<file path="config.mk">
export PLATFORM = asap7
export DESIGN_NAME = com_interface
export DESIGN_NICKNAME = d
export VERILOG_FILES = /design/src/rtl/com_pkg.sv /design/src/rtl/bus_write_detect.sv /design/src/rtl/com_interface.sv
export SDC_FILE = /design/constraint.sdc
export NUM_CORES = 1
export LEC_CHECK = 0
export BUFFER_PORTS_ARGS = -buffer_cell BUFx2_ASAP7_75t_R
export CAP_MARGIN = 20
export CORE_ASPECT_RATIO = 1.25
export CORE_MARGIN = 0.5
export CORE_UTILIZATION = 52
export CORNER = BC
export DETAILED_ROUTE_END_ITERATION = 10
export PLACE_DENSITY = 0.82
export SKIP_CTS_REPAIR_TIMING = 1
export SYNTH_ARGS = -nofsm -noshare
export SYNTH_HDL_FRONTEND = slang
export SYNTH_SLANG_ARGS = --single-unit
export TNS_END_PERCENT = 10
</file>
<file path="constraint.sdc">
# times in ps, capacitances in fF
create_clock -name clk -period 430 [get_ports clk]
set_input_delay 64.5 -clock clk [delete_from_list [all_inputs] [get_ports clk]]
set_output_delay 64.5 -clock clk [all_outputs]
set_load 2 [all_outputs]
</file>
<file path="src/rtl/com_pkg.sv">
// Shared types and constants for the sound-chip register port.
// Latency: n/a. Backpressure: n/a.
package com_pkg;

    typedef enum logic {
        TONE  = 1'b0,
        ATTEN = 1'b1
    } ch_type_t;

    typedef logic [1:0] ch_idx_t;

    localparam logic [15:0] AUDIO_ADDR_DEFAULT = 16'h7F00;
    localparam logic [3:0]  ATTEN_OFF          = 4'hF;
    localparam ch_idx_t     NOISE_CH           = 2'd3;

    // One-hot select for tone channels 0-2; the noise channel maps to no strobe.
    function automatic logic [2:0] ch_onehot(input ch_idx_t ch);
        logic [2:0] sel;
        sel = 3'b000;
        if (ch != NOISE_CH)
            sel[ch] = 1'b1;
        return sel;
    endfunction

endpackage

</file>
<file path="src/rtl/bus_write_detect.sv">
// Address match plus single-shot write detect on a synchronous CPU bus strobe.
// Latency: combinational pulse in the first matching strobe cycle. Backpressure: none.
// Re-arms only once MREQ_N or WR_N goes high, so a long strobe gives one write.
module bus_write_detect #(
    parameter logic [15:0] MATCH_ADDR = 16'h7F00
) (
    input  logic        clk,
    input  logic        reset_n,
    input  logic [15:0] addr,
    input  logic        MREQ_N,
    input  logic        WR_N,
    output logic        wr_det
);

    logic armed;
    logic strobe_low;

    assign strobe_low = !MREQ_N && !WR_N;
    assign wr_det     = armed && strobe_low && (addr == MATCH_ADDR);

    // Reset leaves the detector disarmed so a strobe still low at release is ignored.
    always_ff @(posedge clk or negedge reset_n) begin
        if (!reset_n)
            armed <= 1'b0;
        else if (!strobe_low)
            armed <= 1'b1;
        else if (wr_det)
            armed <= 1'b0;
    end

endmodule

</file>
<file path="src/rtl/com_interface.sv">
// CPU-bus to sound-generator register interface (latch/data byte protocol, 3 tone + noise).
// Latency: 1 clk from write detect to registered outputs/pulses. Backpressure: none, every write accepted.
// COM_IMMEDIATE_TONE_EN: a latch tone byte also updates freq and pulses enable/waveform_valid.
module com_interface
    import com_pkg::*;
#(
    parameter logic [15:0] AUDIO_ADDR = AUDIO_ADDR_DEFAULT
) (
    input  logic        clk,
    input  logic        reset_n,
    input  logic [15:0] addr,
    input  logic [7:0]  data,
    input  logic        MREQ_N,
    input  logic        WR_N,
    output logic [9:0]  freq,
    output logic        waveform_valid,
    output logic [2:0]  enable,
    output logic [3:0]  atten_mag,
    output logic [2:0]  atten_enable
);

    logic       wr_det;
    logic [9:0] tone [4];
    ch_idx_t    lat_ch;
    ch_type_t   lat_type;
    ch_idx_t    byte_ch;
    ch_type_t   byte_type;

    assign byte_ch   = data[6:5];
    assign byte_type = ch_type_t'(data[4]);

    bus_write_detect #(
        .MATCH_ADDR (AUDIO_ADDR)
    ) u_bus_write_detect (
        .clk     (clk),
        .reset_n (reset_n),
        .addr    (addr),
        .MREQ_N  (MREQ_N),
        .WR_N    (WR_N),
        .wr_det  (wr_det)
    );

    always_ff @(posedge clk or negedge reset_n) begin
        if (!reset_n) begin
            freq           <= '0;
            waveform_valid <= 1'b0;
            enable         <= '0;
            atten_mag      <= ATTEN_OFF;
            atten_enable   <= '0;
            lat_ch         <= '0;
            lat_type       <= TONE;
            for (int i = 0; i < 4; i++)
                tone[i] <= '0;
        end else begin
            waveform_valid <= 1'b0;
            enable         <= '0;
            atten_enable   <= '0;
            if (wr_det) begin
                if (data[7]) begin
                    lat_ch   <= byte_ch;
                    lat_type <= byte_type;
                    if (byte_type == TONE) begin
                        tone[byte_ch][3:0] <= data[3:0];
`ifdef COM_IMMEDIATE_TONE_EN
                        if (byte_ch != NOISE_CH) begin
                            freq           <= {tone[byte_ch][9:4], data[3:0]};
                            enable         <= ch_onehot(byte_ch);
                            waveform_valid <= 1'b1;
                        end
`endif
                    end else if (byte_ch != NOISE_CH) begin
                        atten_mag    <= data[3:0];
                        atten_enable <= ch_onehot(byte_ch);
                    end
                end else if (lat_type == TONE) begin
                    tone[lat_ch][9:4] <= data[5:0];
                    if (lat_ch != NOISE_CH) begin
                        freq           <= {data[5:0], tone[lat_ch][3:0]};
                        enable         <= ch_onehot(lat_ch);
                        waveform_valid <= 1'b1;
                    end
                end else if (lat_ch != NOISE_CH) begin
                    atten_mag    <= data[3:0];
                    atten_enable <= ch_onehot(lat_ch);
                end
            end
        end
    end

endmodule

</file>
==> summary.md, run 1 <==
| Metric | Value |
|---|---|
| Cell chain of the critical path | OR2x2 > NAND3x1 > OR5x1 > OR3x1 > OA21x2 |
| Flop-to-flop setup slack | 176 ps |
| GRT overflow | 0 |
| # diodes | 0 |
| Routability cong. | 0.532 |
| Fill cell count | 323 |
| P per Cell Area | 4830 nW/um^2 |
| H-tree levels | 2 |
| Mapped Cells | 225 |
| DR iter-0 viols | 67 |
| Min-Delay Path Depth | 3 |
| Yosys Warn Count | 1 |
| Clock root cell | BUFx2 |
| Register area share after synthesis | 50.4% |
| Final setup violation count | 0 |
| Sinks on Clock Net | 41 |
| Unrepaired setup endpoints after global routing | false |
| Peak Freq | 3.94 GHz |
| Post-DP HPWL | 402 microns |
| Max-slew headroom | 55.5% |
| Die area | 75.7 sq um |
| Routed wire length | 536 microns |
| Multi-input logic area | 12.4 sq um |
| Global-route wire length before repair | 879 microns |
| Vias in the first global route | 2091 |
| CTS tree | done |
| Period minus WS final | 254 ps |
| Tcrit/Tclk final | 59.1% |
| Die height | 9.61 microns |
| CP Max Fanout | 23 |
| First-pass iteration count of the detailed router | 2 |
| Hold Crit Class | in2reg |
| Port Buffer Count | 48 |
| Worst-skew pair later-pin latency | 39 ps |
| Final Hold Fails | 0 |
| CTS Buffer Depth | 2 |
| Post-DRT Antenna Nets | 0 |
| Worst reg2reg path depth | 5 |
| Post-synth cell types | 24 |
| Peak supply drop | 1.58 mV |
| # nets final | 340 |
| Final instance area | 37.8 sq um |
| Crit path launch type | flop |
| CP Capture Type | flop |
| Number of synthesized register bits | 41 |
| Final setup TNS | 0 ps |
| I/O pin total | 49 |
| Drt via density | 6.05 |
| Total core area | 56.9 sq um |
| Critical Path RT | 467 ps |
| CP max stage delay | 97 ps |
| Row count | 31 |
| Initial Util | 54.1% |
| P_leak | 19.7 nW |
| Critical Path AT | 291 ps |
| Synthesized area | 30.8 sq um |
| TritonCTS Buffers | 5 |
| Drt drc | 0 |
| Routed len/inst | 1.43 microns |
| Synthesized area per cell | 0.137 sq um |
| FFs w/ async S/R, synth | 100% |
| Fraction of layout cells with a size suffix above 1 | 32.9% |
| Critical path's slowest cell | DFFASRHQNx1 |
| Crit Path Class | reg2reg |
| Ys flop type | DFFASRHQNx1 |
| Maximum clock skew at final layout | 3.34 ps |
| Max-cap violations | 0 |
| Status | complete, no violations |
| Area growth syn-to-layout | 22.7% |
| Worst Tran Pin Value | 142 ps |
| Placed inst area | 37.1 sq um |
| Largest net degree at the start of global routing | 42 |
| Seq. cell area | 15.5 sq um |
| Clock transition at path regs | 26 ps |
| Gr usage total | 9.43% |
| Via Count | 2269 |
| Final slew viol count | 0 |
| Die Span X | 7.88 microns |
## per-stage QoR
| stage | power, W | std cells | hold WS (ps) | util, % | setup slack, ps |
|---|---|---|---|---|---|
| floorplan | 0.0000972 | 265 | 38.7 | - | 199 |
| global placement | 0.000109 | 367 | 42.6 | 65.2 | 149 |
| detailed placement | 0.000109 | 367 | 42.7 | 65.2 | 147 |
| CTS | 0.000183 | 375 | 35.5 | 66.4 | 178 |
| global route | 0.000188 | 375 | 35.3 | 66.4 | 170 |
| finish | 0.000183 | 375 | 35.4 | 66.4 | 176 |
## synthesized netlist by cell type, drive strengths merged, types with 3 or more instances
cell type | count | area share, %
NAND2 | 20 | 5.7
NOR2 | 10 | 2.8
AND2 | 6 | 1.7
OR4 | 7 | 2.4
OA211 | 8 | 3.0
DFFASRHQN | 41 | 50
AO33 | 3 | 1.4
OR3 | 9 | 2.6
OR5 | 4 | 1.5
BUF | 8 | 2.4
OA21 | 27 | 8.9
AO21 | 19 | 5.4
AND3 | 6 | 1.7
INV | 48 | 6.8
## power by group
part	leakage (nW)	total, W	internal, W	switching [W]
clock	0.462	0.0000764	0.0000304	0.0000459
combinational	14.9	0.0000208	0.00000643	0.0000144
sequential	4.32	0.0000853	0.0000853	0.00000000547
total	19.7	0.000183	0.000122	0.0000603
## critical path: cells and delay by family (launching register included)
| family | cells | cell delay, ps |
|---|---|---|
| flops | 1 | 97 |
| compound gates | 1 | 13 |
| simple gates | 4 | 135 |
## kinds of logic after synthesis
logic type | share of synthesized area [%]
and+or+nand+nor | 20.5
DFF | 50.4
AOI/OAI and AO/OA | 19.6
other | 0.142
buffers and inverters | 9.23
## metal layers
| metal | share of wire, % | track usage [%] | vias up | routed length (microns) |
|---|---|---|---|---|
| M1 | - | - | 877 | - |
| M2 | 35 | 21.5 | 1187 | 185 |
| M3 | 51 | 19.6 | 168 | 275 |
| M4 | 9.9 | 1.55 | 37 | 53 |
| M5 | 3.9 | 3.59 | 0 | 21 |
| M6 | 0 | 0 | 0 | 0 |
| M7 | 0 | 0 | - | 0 |
## layout make-up
class                   instances  share of cell area, %
repair buffers                 48                   9.26
flip-flops and latches         41                   41.1
clock inverters                 1                  0.193
tie cells                      41                   4.74
clock buffers                   7                   1.62
inverters                      48                   5.55
multi-input cells             127                   32.7
well taps                      62                   4.78
## path summary, 6_finish.rpt
path / from / endpoint
worst max register to register: lat_ch[0] / freq[0]
worst max-delay path: lat_ch[0] / freq[0]
max in group asynchronous: reset_n / atten_mag[3]
worst min register to register: u_bus_write_detect.armed / u_bus_write_detect.armed
min in group asynchronous: reset_n / tone[31]
worst min-delay path: WR_N / u_bus_write_detect.armed
## flip-flops by register name, summed over array words and instances, names as in the netlist
signal / count
enable: 3
lat_ch: 2
waveform_valid: 1
u_bus_write_detect.armed: 1
tone: 16
freq: 10
atten_enable: 3
lat_type: 1
atten_mag: 4
## cell usage in the layout (no fill, tap or decap), drive strengths merged
master / n
BUF: 55
OR3: 9
NOR2: 10
OR4: 7
AND5: 2
AO21: 19
TIEHI: 41
OA211: 8
OR5: 4
NAND3: 1
AND3: 6
AOI22: 1
DFFASRHQN: 41
AND4: 1
INV: 49
AND2: 6
OR2: 2
NAND2: 20
AOI21: 1
AO33: 3
OA21: 27
Note: power is estimated with default switching activity, not from simulation.
==> run 2: changes to the inputs <==
CORE_UTILIZATION = 50   (was 52)
PLACE_DENSITY = 0.83   (was 0.82)
clock period = 210 ps   (was 430 ps; I/O delays follow)
==> run 2 against run 1 <==
Clock power grew 110%. First-iteration DRC count shrank 51%. Count of clock-buffer cells in the layout is the same. Non-clock buffer count rose by 10. Cell area grew 2.8%. Sequential power up 110%. Sequential share of layout area shrank 1.1 points. Sequential cell count unchanged. Largest power group unchanged.
==> summary.md, run 2 (synthesis results as in run 1) <==
| Metric | Value |
|---|---|
| Status | complete, no violations (unchanged) |
| Cell family with most CP delay | simple AND/OR/NAND/NOR gates (unchanged) |
| Comb pwr share | 11.8% (was 11.4%) |
| Routed wire length | 549 microns (was 536 microns) |
| CTS Buffer Depth | 2 (unchanged) |
| Largest net degree at the start of global routing | 31 (was 42) |
| # nets final | 350 (was 340) |
| Post-DRT Antenna Nets | 0 (unchanged) |
| Final slew viol count | 0 (unchanged) |
| Total core area | 60.2 sq um (was 56.9 sq um) |
| TritonCTS Buffers | 5 (unchanged) |
| Sinks on Clock Net | 41 (unchanged) |
| First-pass iteration count of the detailed router | 2 (unchanged) |
| Crit path buffers/inverters | 1 (was 0) |
| Max-slew headroom | 66.4% (was 55.5%) |
| Finished Core Util | 64.6% (was 66.4%) |
| Crit path launch type | flop (unchanged) |
| Final Hold Fails | 0 (unchanged) |
| Maximum clock skew at final layout | 3.46 ps (was 3.34 ps) |
| # diodes | 0 (unchanged) |
| CTS tree | done (unchanged) |
| Gr usage total | 9.04% (was 9.43%) |
| Clock root cell | BUFx2 (unchanged) |
| Global-route wire length before repair | 928 microns (was 879 microns) |
| Worst-skew pair later-pin latency | 40 ps (was 39 ps) |
| Drt via density | 5.99 (was 6.05) |
| Critical path's slowest cell | DFFASRHQNx1 (unchanged) |
| GRT overflow | 0 (unchanged) |
| Via Count | 2318 (was 2269) |
| Critical Path AT | 214 ps (was 291 ps) |
| Most common cell after layout, fill and taps aside | BUFx2 (unchanged) |
| CP max stage delay | 52 ps (was 97 ps) |
| Peak supply drop | 3.32 mV (was 1.58 mV) |
| Crit Path Class | reg2reg (unchanged) |
| Max-cap violations | 0 (unchanged) |
| Clk pwr share | 41.9% (was 41.8%) |
| Unrepaired setup endpoints after global routing | false (unchanged) |
| Switching portion of total power | 33.3% (was 33.0%) |
| Post-DP HPWL | 414 microns (was 402 microns) |
| Routability cong. | 0.523 (was 0.532) |
| Most frequent cells in the layout | BUFx2 (54), INVx1 (48), DFFASRHQNx1 (41), TIEHIx1 (41), OA21x2 (27) (unchanged) |
| DR iter-0 viols | 33 (was 67) |
| Die area | 78.4 sq um (was 75.7 sq um) |
| Max FFs per register | 16 (unchanged) |
| Final setup violation count | 0 (unchanged) |
| Post-route setup slack | 22.9 ps (was 176 ps) |
| Initial Util | 51.2% (was 54.1%) |
| Clock transition at path regs | 27 ps (was 26 ps) |
| Vias in the first global route | 2168 (was 2091) |
| Port Buffer Count | 48 (unchanged) |
| Placed Instances | 379 (was 367) |
| H-tree levels | 2 (unchanged) |
| Peak Freq | 5.34 GHz (was 3.94 GHz) |
| Fill cell count | 341 (was 323) |
| Largest regs | tone x16, freq x10, atten_mag x4 (unchanged) |
| P per Cell Area | 9710 nW/um^2 (was 4830 nW/um^2) |
| Drt drc | 0 (unchanged) |
| Overall power | 0.000377 W (was 0.000183 W) |
| Tcrit/Tclk final | 89.1% (was 59.1%) |
| Fraction of layout cells with a size suffix above 1 | 35.0% (was 32.9%) |
| CP Max Fanout | 20 (was 23) |
| Area growth syn-to-layout | 26.1% (was 22.7%) |
| Hold Crit Class | in2reg (unchanged) |
| Die height | 9.78 microns (was 9.61 microns) |
| I/O pin total | 49 (unchanged) |
| Cell Int Power | 0.000252 W (was 0.000122 W) |
| Finished Layout Cells | 387 (was 375) |
| Sequential share of power | 46.3% (was 46.7%) |
| Biggest register | tone (unchanged) |
| Sw power | 0.000126 W (was 0.0000603 W) |
| Period minus WS final | 187 ps (was 254 ps) |
| Die Span X | 8.02 microns (was 7.88 microns) |
| P_leak | 21.0 nW (was 19.7 nW) |
| Cell chain of the critical path | OR3x1 > OR5x1 > BUFx6f > NOR2x1 > OA21x2 (was OR2x2 > NAND3x1 > OR5x1 > OR3x1 > OA21x2) |
| Hold slack | 6.37 ps (was 35.4 ps) |
| Pre-CTS setup slack | -4.09 ps (was 147 ps) |
| Routed len/inst | 1.42 microns (was 1.43 microns) |
| CP Capture Type | flop (unchanged) |
| Row count | 32 (was 31) |
| Critical Path RT | 237 ps (was 467 ps) |
| Worst Tran Pin Value | 107 ps (was 142 ps) |
==> run 2: cell types whose count changed in the layout (fill, tap and decap cells not counted), sizes merged <==
cell  change
BUF      +10
==> run 2: per-layer routing <==
layer / track usage, % / wire, microns
M3: 18.8 / 288
M7: 0 / 0
M4: 2.39 / 58
M5: 3.34 / 23
M2: 19.7 / 179
M6: 0 / 0
==> run 2: worst paths after layout <==
check	end	from	slack, ps	cells after the start
max	tone[20]	u_bus_write_detect.armed	23	5
min	lat_type	data[4]	6	2
max reg2reg	tone[20]	u_bus_write_detect.armed	23	5
min reg2reg	u_bus_write_detect.armed	u_bus_write_detect.armed	42	1
max in group asynchronous	atten_enable[2]	reset_n	148	2
min in group asynchronous	tone[12]	reset_n	7	1
==> run 2: layout make-up <==
cell class                      instances  area, sq um  share of cell area (%)
Sequential cell                        41         15.5                    40.0
Multi-Input combinational cell        127         12.4                    31.9
Timing Repair Buffer                   58         4.49                    11.6
Inverter                               48         2.10                    5.40
Tap cell                               64         1.87                    4.80
Tie cell                               41         1.79                    4.62
Clock buffer                            7        0.612                    1.58
Clock inverter                          1       0.0729                   0.188
==> run 2: worst register-to-register path, stage delays in order, from the launching register on <==
cell and delay (ps):
DFFASRHQNx1 52, OR3x1 31, OR5x1 34, BUFx6f 21, NOR2x1 19, OA21x2 19
==> run 2: stage by stage <==
stage	cell area [sq um]	setup TNS [ps]
after detailed placement	38.2	-31.5
after CTS	38.9	0
after global routing	38.9	0
after floorplan	32.6	0
after global placement	38.2	-19.4
final	38.9	0
==> run 2: power groups by stage <==
stage	registers, W	logic, W	clock network [W]
after global placement	0.000181	0.0000439	0
after CTS	0.000175	0.0000442	0.000159
final	0.000175	0.0000445	0.000158
after floorplan	0.000181	0.0000184	0
after global routing	0.000175	0.0000473	0.000166
after detailed placement	0.000181	0.0000441	0
==> run 3: changes to the inputs <==
PLACE_DENSITY = 0.75   (was 0.83)
==> run 3 against run 2 <==
Sequential cell count stayed put. Via count is 2.2% higher. Count of clock-buffer cells in the layout stayed put. Critical path depth stayed put. Largest power group unchanged. Critical endpoint unchanged.
==> summary.md, run 3 (synthesis results as in run 1) <==
| Metric | Value |
|---|---|
| Status | complete, no violations (unchanged) |
| Most frequent cells in the layout | BUFx2 (54), INVx1 (48), DFFASRHQNx1 (41), TIEHIx1 (41), OA21x2 (27) (unchanged) |
| Most common cell after layout, fill and taps aside | BUFx2 (unchanged) |
| Largest regs | tone x16, freq x10, atten_mag x4 (unchanged) |
| Worst Tran Pin Value | 110 ps (was 107 ps) |
| Pre-CTS setup slack | -4.22 ps (was -4.09 ps) |
| Critical Path AT | 217 ps (was 214 ps) |
| Maximum clock skew at final layout | 3.05 ps (was 3.46 ps) |
| Die Span X | 8.02 microns (unchanged) |
| Vias in the first global route | 2202 (was 2168) |
| Sw power | 0.000126 W (about the same) |
| Clock root cell | BUFx2 (unchanged) |
| Port Buffer Count | 48 (unchanged) |
| Cell depth of the worst setup path | 5 (unchanged) |
| Gr usage total | 9.24% (was 9.04%) |
| # nets final | 350 (unchanged) |
| Post-route setup slack | 20.6 ps (was 22.9 ps) |
| Clk pwr share | 41.9% (about the same) |
| Worst-skew pair later-pin latency | 39 ps (was 40 ps) |
| Post-DP HPWL | 418 microns (was 414 microns) |
| CP Max Fanout | 20 (unchanged) |
| Final slew viol count | 0 (unchanged) |
| Peak supply drop | 3.01 mV (was 3.32 mV) |
| Cell Int Power | 0.000252 W (about the same) |
| Routability cong. | 0.521 (was 0.523) |
| Cell family with most CP delay | simple AND/OR/NAND/NOR gates (unchanged) |
| Die height | 9.78 microns (unchanged) |
| Total core area | 60.2 sq um (unchanged) |
| P_leak | 21.0 nW (unchanged) |
| Largest net degree at the start of global routing | 32 (was 31) |
| Die area | 78.4 sq um (unchanged) |
| Sinks on Clock Net | 41 (unchanged) |
| P per Cell Area | 9710 nW/um^2 (about the same) |
| Crit path launch type | flop (unchanged) |
| TritonCTS Buffers | 5 (unchanged) |
| Drt drc | 0 (unchanged) |
| Fill cell count | 364 (was 341) |
| Via Count | 2369 (was 2318) |
| Comb pwr share | 11.8% (about the same) |
| DR iter-0 viols | 48 (was 33) |
| Max-cap violations | 0 (unchanged) |
| CTS tree | done (unchanged) |
| Routed len/inst | 1.44 microns (was 1.42 microns) |
| Crit path buffers/inverters | 1 (unchanged) |
| Initial Util | 51.2% (unchanged) |
| Final Hold Fails | 0 (unchanged) |
| Area growth syn-to-layout | 26.1% (unchanged) |
| Routed wire length | 557 microns (was 549 microns) |
| Worst reg2reg path depth | 5 (unchanged) |
| Unrepaired setup endpoints after global routing | false (unchanged) |
| Biggest register | tone (unchanged) |
| CP max stage delay | 54 ps (was 52 ps) |
| I/O pin total | 49 (unchanged) |
| CTS Buffer Depth | 2 (unchanged) |
| CP Capture Type | flop (unchanged) |
| H-tree levels | 2 (unchanged) |
| Cell chain of the critical path | OR3x1 > OR5x1 > BUFx6f > NOR2x1 > OA21x2 (unchanged) |
| First-pass iteration count of the detailed router | 2 (unchanged) |
| Max FFs per register | 16 (unchanged) |
| Row count | 32 (unchanged) |
| Clock transition at path regs | 27 ps (about the same) |
| Critical Path RT | 238 ps (was 237 ps) |
| Post-DRT Antenna Nets | 0 (unchanged) |
| # diodes | 0 (unchanged) |
| Crit Path Class | reg2reg (unchanged) |
| Fraction of layout cells with a size suffix above 1 | 35.0% (unchanged) |
| Max-slew headroom | 65.8% (was 66.4%) |
| Drt via density | 6.12 (was 5.99) |
| Peak Freq | 5.28 GHz (was 5.34 GHz) |
| Critical path's slowest cell | DFFASRHQNx1 (unchanged) |
| Switching portion of total power | 33.3% (about the same) |
| Period minus WS final | 189 ps (was 187 ps) |
| GRT overflow | 0 (unchanged) |
| Sequential share of power | 46.3% (about the same) |
| Tcrit/Tclk final | 90.2% (was 89.1%) |
| Hold slack | 2.94 ps (was 6.37 ps) |
| Hold Crit Class | in2async (was in2reg) |
| Global-route wire length before repair | 941 microns (was 928 microns) |
| Final setup violation count | 0 (unchanged) |
run 3: cell counts in the layout (fill, tap and decap cells not counted):
Identical to the previous run, type by type.
run 3: final timing paths:
| check | from | end | slack, ps |
|---|---|---|---|
| max | u_bus_write_detect.armed | tone[20] | 21 |
| max in group asynchronous | reset_n | u_bus_write_detect.armed | 150 |
| min in group clk | data[4] | lat_type | 7 |
| min reg2reg | u_bus_write_detect.armed | u_bus_write_detect.armed | 44 |
| max reg2reg | u_bus_write_detect.armed | tone[20] | 21 |
| min | reset_n | lat_ch[1] | 3 |
run 3: area by class of cell:
type / count / area (sq um) / share of cell area (%)
Multi-Input combinational cell: 127 / 12.4 / 31.9
Clock inverter: 1 / 0.0729 / 0.188
Tie cell: 41 / 1.79 / 4.62
Timing Repair Buffer: 58 / 4.49 / 11.6
Inverter: 48 / 2.10 / 5.40
Tap cell: 64 / 1.87 / 4.80
Clock buffer: 7 / 0.612 / 1.58
Sequential cell: 41 / 15.5 / 40.0
run 3: through the flow:
stage               total power [W]  util, %  setup TNS (ps)  cell area [sq um]  instances
floorplan                  0.000199        -               0               32.6        265
global placement           0.000225     63.4           -27.5               38.2        379
detailed placement         0.000225     63.4           -37.9               38.2        379
CTS                        0.000378     64.6               0               38.9        387
global route               0.000387     64.6               0               38.9        387
finish                     0.000377     64.6               0               38.9        387
run 3: per-layer routing:
layer	vias to the layer above	wire, microns	GRT usage (%)
M1	897	-	-
M2	1283	201	20.4
M3	153	288	19.3
M4	36	45	2.08
M5	0	22	3.39
M6	0	0	0
M7	-	0	0
run 3: power by group through the flow:
stage | Clock (W) | Combinational (W) | Sequential [W]
2_1_floorplan | 0 | 0.0000184 | 0.000181
3_3_place_gp | 0 | 0.0000440 | 0.000181
6_report | 0.000158 | 0.0000446 | 0.000175
3_5_place_dp | 0 | 0.0000443 | 0.000181
5_1_grt | 0.000165 | 0.0000473 | 0.000175
4_1_cts | 0.000159 | 0.0000443 | 0.000175
